==> src/rtl/p_mul_iter.sv <==
// p_mul_iter: iterative packed multiplier, STEP multiplier bits per cycle.
// Each lane of width w (chosen by one-hot pw) forms a 2w-bit product. The
// result is the concatenated low halves or the concatenated high halves.
// Optional feature macro: P_MUL_ITER_CLMUL_EN builds the carry-less datapath.
module p_mul_iter #(
  parameter int unsigned XLEN = 32,
  parameter int unsigned STEP = 4
) (
  input  logic                     clock,
  input  logic                     reset,
  input  logic                     valid,
  output logic                     ready,
  input  logic                     mul_l,
  input  logic                     mul_h,
  input  logic                     clmul,
  input  logic [$clog2(XLEN)-1:0]  pw,
  input  logic [XLEN-1:0]          crs1,
  input  logic [XLEN-1:0]          crs2,
  output logic [XLEN-1:0]          result
);

  localparam int unsigned LOGX  = $clog2(XLEN);
  localparam int unsigned NSTEP = XLEN / STEP;
  localparam int unsigned CW    = $clog2(NSTEP);
  localparam int unsigned AW    = 2 * XLEN;
  localparam int unsigned SHW   = LOGX + 1;
  localparam logic [CW-1:0] LAST = CW'(NSTEP - 1);

  typedef enum logic {IDLE, BUSY} state_t;

  state_t            state_q, state_d;
  logic [CW-1:0]     cnt_q, cnt_d;
  logic [AW-1:0]     acc_q, acc_d, acc_nxt;
  logic [XLEN-1:0]   a_q, a_d, b_q, b_d;
  logic [LOGX-1:0]   pw_q, pw_d;
  logic              mul_l_q, mul_l_d, mul_h_q, mul_h_d;
  logic              ready_d;
  logic [XLEN-1:0]   result_d;
  logic [XLEN-1:0]   lo_sel, hi_sel;

  // Internally the accumulator keeps each lane product contiguous:
  // lane j of width w owns bits [2*j*w +: 2*w].
  logic [AW-1:0]     term   [LOGX][STEP];
  logic [XLEN-1:0]   lo_all [LOGX];
  logic [XLEN-1:0]   hi_all [LOGX];

`ifdef P_MUL_ITER_CLMUL_EN
  logic              clmul_q, clmul_d;
`else
  logic              unused_clmul;
  assign unused_clmul = clmul;
`endif

  for (genvar p = 0; p < LOGX; p++) begin : g_w
    localparam int unsigned W = XLEN >> p;
    localparam logic [LOGX-1:0] BMASK = ~LOGX'(W - 1);
    localparam logic [AW-1:0]   LMASK = {{(AW - W){1'b0}}, {W{1'b1}}};

    for (genvar s = 0; s < STEP; s++) begin : g_s
      logic [LOGX-1:0] idx;
      logic [LOGX-1:0] base;
      logic [SHW-1:0]  sh;
      assign idx  = LOGX'(32'(cnt_q) * STEP + s);
      assign base = idx & BMASK;
      // lane operand lands at field base 2*base, shifted by idx-base
      assign sh   = SHW'(idx) + SHW'(base);
      assign term[p][s] = (pw_q[p] && b_q[idx])
                        ? ((AW'(a_q >> base) & LMASK) << sh) : '0;
    end

    logic [XLEN-1:0] lo_w, hi_w;
    // Unpack lane product fields into low-half and high-half words
    always_comb begin
      lo_w = '0;
      hi_w = '0;
      for (int j = 0; j < int'(XLEN / W); j++) begin
        lo_w[j*W +: W] = acc_nxt[2*j*W +: W];
        hi_w[j*W +: W] = acc_nxt[2*j*W + W +: W];
      end
    end
    assign lo_all[p] = lo_w;
    assign hi_all[p] = hi_w;
  end

  // One step of partial-product accumulation; products never overflow
  // their 2w field so a full-width add cannot carry across lanes
  always_comb begin
    acc_nxt = acc_q;
    for (int p = 0; p < int'(LOGX); p++) begin
      for (int s = 0; s < int'(STEP); s++) begin
`ifdef P_MUL_ITER_CLMUL_EN
        if (clmul_q) acc_nxt = acc_nxt ^ term[p][s];
        else         acc_nxt = acc_nxt + term[p][s];
`else
        acc_nxt = acc_nxt + term[p][s];
`endif
      end
    end
  end

  // Select the half-words matching the captured lane width
  always_comb begin
    lo_sel = '0;
    hi_sel = '0;
    for (int p = 0; p < int'(LOGX); p++) begin
      if (pw_q[p]) begin
        lo_sel = lo_sel | lo_all[p];
        hi_sel = hi_sel | hi_all[p];
      end
    end
  end

  // Next-state, capture and output decode
  always_comb begin
    state_d  = state_q;
    cnt_d    = cnt_q;
    acc_d    = acc_q;
    a_d      = a_q;
    b_d      = b_q;
    pw_d     = pw_q;
    mul_l_d  = mul_l_q;
    mul_h_d  = mul_h_q;
`ifdef P_MUL_ITER_CLMUL_EN
    clmul_d  = clmul_q;
`endif
    ready_d  = 1'b0;
    result_d = '0;
    unique case (state_q)
      IDLE: begin
        if (valid) begin
          a_d     = crs1;
          b_d     = crs2;
          pw_d    = pw;
          mul_l_d = mul_l;
          mul_h_d = mul_h;
`ifdef P_MUL_ITER_CLMUL_EN
          clmul_d = clmul;
`endif
          acc_d   = '0;
          cnt_d   = '0;
          state_d = BUSY;
        end
      end
      BUSY: begin
        if (!valid) begin
          // requester withdrew: abort and discard
          state_d = IDLE;
          cnt_d   = '0;
          acc_d   = '0;
        end else begin
          acc_d = acc_nxt;
          if (cnt_q == LAST) begin
            state_d = IDLE;
            cnt_d   = '0;
            ready_d = 1'b1;
            if ($onehot(pw_q)) begin
              if (mul_l_q)      result_d = lo_sel;
              else if (mul_h_q) result_d = hi_sel;
            end
          end else begin
            cnt_d = cnt_q + CW'(1);
          end
        end
      end
      default: state_d = IDLE;
    endcase
  end

  // State, datapath and registered outputs
  always_ff @(posedge clock or posedge reset) begin
    if (reset) begin
      state_q <= IDLE;
      cnt_q   <= '0;
      acc_q   <= '0;
      a_q     <= '0;
      b_q     <= '0;
      pw_q    <= '0;
      mul_l_q <= 1'b0;
      mul_h_q <= 1'b0;
`ifdef P_MUL_ITER_CLMUL_EN
      clmul_q <= 1'b0;
`endif
      ready   <= 1'b0;
      result  <= '0;
    end else begin
      state_q <= state_d;
      cnt_q   <= cnt_d;
      acc_q   <= acc_d;
      a_q     <= a_d;
      b_q     <= b_d;
      pw_q    <= pw_d;
      mul_l_q <= mul_l_d;
      mul_h_q <= mul_h_d;
`ifdef P_MUL_ITER_CLMUL_EN
      clmul_q <= clmul_d;
`endif
      ready   <= ready_d;
      result  <= result_d;
    end
  end

endmodule

==> config.mk <==
export PLATFORM = ihp-sg13g2
export DESIGN_NAME = p_mul_iter
export DESIGN_NICKNAME = d
export VERILOG_FILES = /design/src/rtl/p_mul_iter.sv
export SDC_FILE = /design/constraint.sdc
export NUM_CORES = 2
export LEC_CHECK = 0
export ABC_AREA = 1
export BUFFER_PORTS_ARGS = -buffer_cell sg13g2_buf_4
export CAP_MARGIN = 20
export CORE_MARGIN = 20
export CORE_UTILIZATION = 45
export DETAILED_ROUTE_END_ITERATION = 8
export SYNTH_ARGS = -nofsm -noshare
export SYNTH_HDL_FRONTEND = slang
export SYNTH_SLANG_ARGS = --single-unit
==> constraint.sdc <==
create_clock -name clock -period 8.8 [get_ports clock]
set_input_delay 2.2 -clock clock [delete_from_list [all_inputs] [get_ports clock]]
set_output_delay 2.2 -clock clock [all_outputs]
set_load 0.01 [all_outputs]
==> results.py <==
metrics = {
    "die": {
        "die_area_sq_mm": 0.212,
        "initial_core_util_pct": 45.6,
        "num_io_pins": 108,
        "die_h_um": 461,
        "design.core.area_sq_mm": 0.175,
        "rows": 110,
        "nWellTaps": 0,
        "fp.dieW_um": 461,
    },
    "final_layout": {
        "nets": 7543,
        "finish.utilization_pct": 46.6,
        "area_growth_pct": 2.33,
        "layout_common_cells": "nand2_1 (1,164), nor2_1 (1,113), xor2_1 (981)",
        "drive_gt1_share_pct": 5.36,
        "final_common_cell": "nand2_1",
    },
    "yosys": {
        "ys.warnings.count": 1,
        "synthXorXnorAreaFrac_pct": 30.2,
        "synth_compound_area_share_pct": 14.8,
        "yosysUniqueCellTypes": 37,
        "synth_comb_area_leader": "simple AND/OR/NAND/NOR gates",
        "ys_ff_latch": 172,
        "syn_inst": 7396,
        "synth_simple_gate_area_share_pct": 34.2,
        "muxShareOfSynthArea_pct": 0.866,
        "syn_area_sq_mm": 0.0796,
        "syn_nets": 7471,
        "synth.avg_cell_area_sq_um": 10.8,
        "synth-main-ff-cell": "dfrbpq_1",
        "ys_seq_area_share_pct": 10.6,
    },
    "clock_tree": {
        "clkTransAtPathRegs_ns": 0.03,
        "ctsResizeCount": 0,
        "cts_tree": "done",
        "clockRootBuffer": "buf_16",
        "clock_latency_ns": 0.32,
        "postCtsSetupBuffers": 0,
        "cts_buffers": 49,
        "numClockSinks": 172,
        "h-tree-depth": 5,
        "hold_buffers": 0,
        "cts.path.max_buffers": 3,
    },
    "route": {
        "via_per_inst": 6.09,
        "vias": 45600,
        "top_layer": "Metal5",
        "wl_per_cell_um": 27.3,
        "antenna_left": 0,
        "wl_metal4_um": 13400,
        "wl_metal2_um": 93600,
        "first_iter_violations": 2785,
        "wl_metal3_um": 95300,
        "finalWirelength_um": 204000,
        "first_pass_iters": 5,
        "drc": 0,
    },
    "placement": {
        "place.port_buffers": 106,
        "dp_hpwl_um": 176000,
        "gp_congestion": 0.547,
    },
    "critical_path": {
        "crit_path_max_fanout": 8,
        "worstSetupPathType": "reg -> reg",
        "crit_path_frequent_cell": "nand2_2",
        "slowest_delay_ns": 0.41,
        "cp_data_required_time_ns": 8.93,
        "startpoint_type": "flip-flop",
        "arrival_ns": 7.76,
        "cp-end-kind": "flip-flop",
        "worst_path_max_delay_cell": "dfrbpq_1",
        "r2r_cells": 73,
        "reg2reg_slack_ns": 1.17,
    },
    "sta": {
        "rsz0062_at_grt": "false",
        "drv_slew": 0,
        "hold_viol": 0,
        "relSlewSlack_pct": 67.5,
        "skew_ns": 0.0141,
        "period_needed_ns": 7.63,
        "fmax_mhz": 131,
        "worstMarginPinSlew_ns": 0.815,
        "drv_fanout": 1,
        "fin_crit_sh_pct": 86.7,
        "whs_ns": 0.291,
        "setup_viol": 0,
        "fin_setup_tns_ns": 0,
    },
    "global_route": {
        "grt_max_degree": 17,
        "grt_overflow": 0,
        "grt_pass1_wl_um": 301000,
        "grt_pass1_vias": 43600,
        "track_usage_pct": 12.1,
        "antenna_found_initial": 0,
    },
    "outcome": {
        "status": "finished, violations left",
        "violations": "fanout limit",
    },
    "job": {
        "cap_violations": 0,
    },
    "worst_hold_path": {
        "whs_path_depth": 2,
        "worstHoldPathType": "reg -> reg",
    },
}
sequential cells by signal (all words and copies together), names as in the netlist:
name and count:
a_q 32, acc_q 64, b_q 32, cnt_q 3, mul_h_q 1, mul_l_q 1, pw_q 5, ready 1
result 32, state_q 1
final timing paths:
path	startpoint	endpoint
worst max-delay path	cnt_q[0]	result[29]
worst min-delay path	b_q[10]	b_q[10]
worst max register to register	cnt_q[0]	result[29]
worst min register to register	b_q[10]	b_q[10]
min in group asynchronous	reset	a_q[30]
max in group asynchronous	reset	result[3]
final cells by class:
cell class	instances	area, sq um
antenna	3	16.3
clock buffer	49	2220
clock inverter	12	65.3
fill	11300	93200
inverter	567	3220
multi-input combinational	6267	63700
sequential	172	8430
timing repair buffer	411	3760
worst max-delay path, delay by kind of cell (launching register included):
kind,cells,cell delay [ns]
simple gates,57,4.59
buf+inv,8,1.17
compound gates,6,0.87
flops,1,0.41
xor+xnor,2,0.38
cell families (layout without fill, tap and decap cells):
group / count (synthesis) / in the layout
buf+inv: 957 / 1039
other cells: 0 / 3
compound gates: 1163 / 1163
mux: 38 / 38
xor+xnor: 1657 / 1657
flops: 172 / 172
simple gates: 3409 / 3409
layer usage:
layer	vias up	GRT usage, %
Metal5	-	0.303
Metal4	89	0.748
Metal3	1622	21.1
Metal2	20600	26.9
Metal1	23300	-
cells in the mapped netlist (all sizes together), types with 172 or more instances:
master  count  area (sq um)
nand2    1318         10100
nor2     1148          8460
xor2      981         14200
xnor2     676          9810
inv       567          3220
a21oi     472          4370
buf       390          4200
o21ai     359          3260
and2      288          2610
a21o      269          3420
nor2b     247          2250
nand3     229          2080
dfrbpq    172          8430
stage by stage:
| step | instance area, sq um | worst slack, ns | instances |
|---|---|---|---|
| final | 81400 | 1.17 | 7481 |
| after global routing | 81400 | 0.518 | 7478 |
| after CTS | 81400 | 1.28 | 7478 |
| after detailed placement | 79100 | 1.30 | 7417 |
| after global placement | 79100 | 1.39 | 7417 |
| after floorplan | 79600 | 3.47 | 7396 |
Power is left out: the tool's default activity adds up to more than one toggle a clock period on the data nets, which glitch-free logic cannot reach.
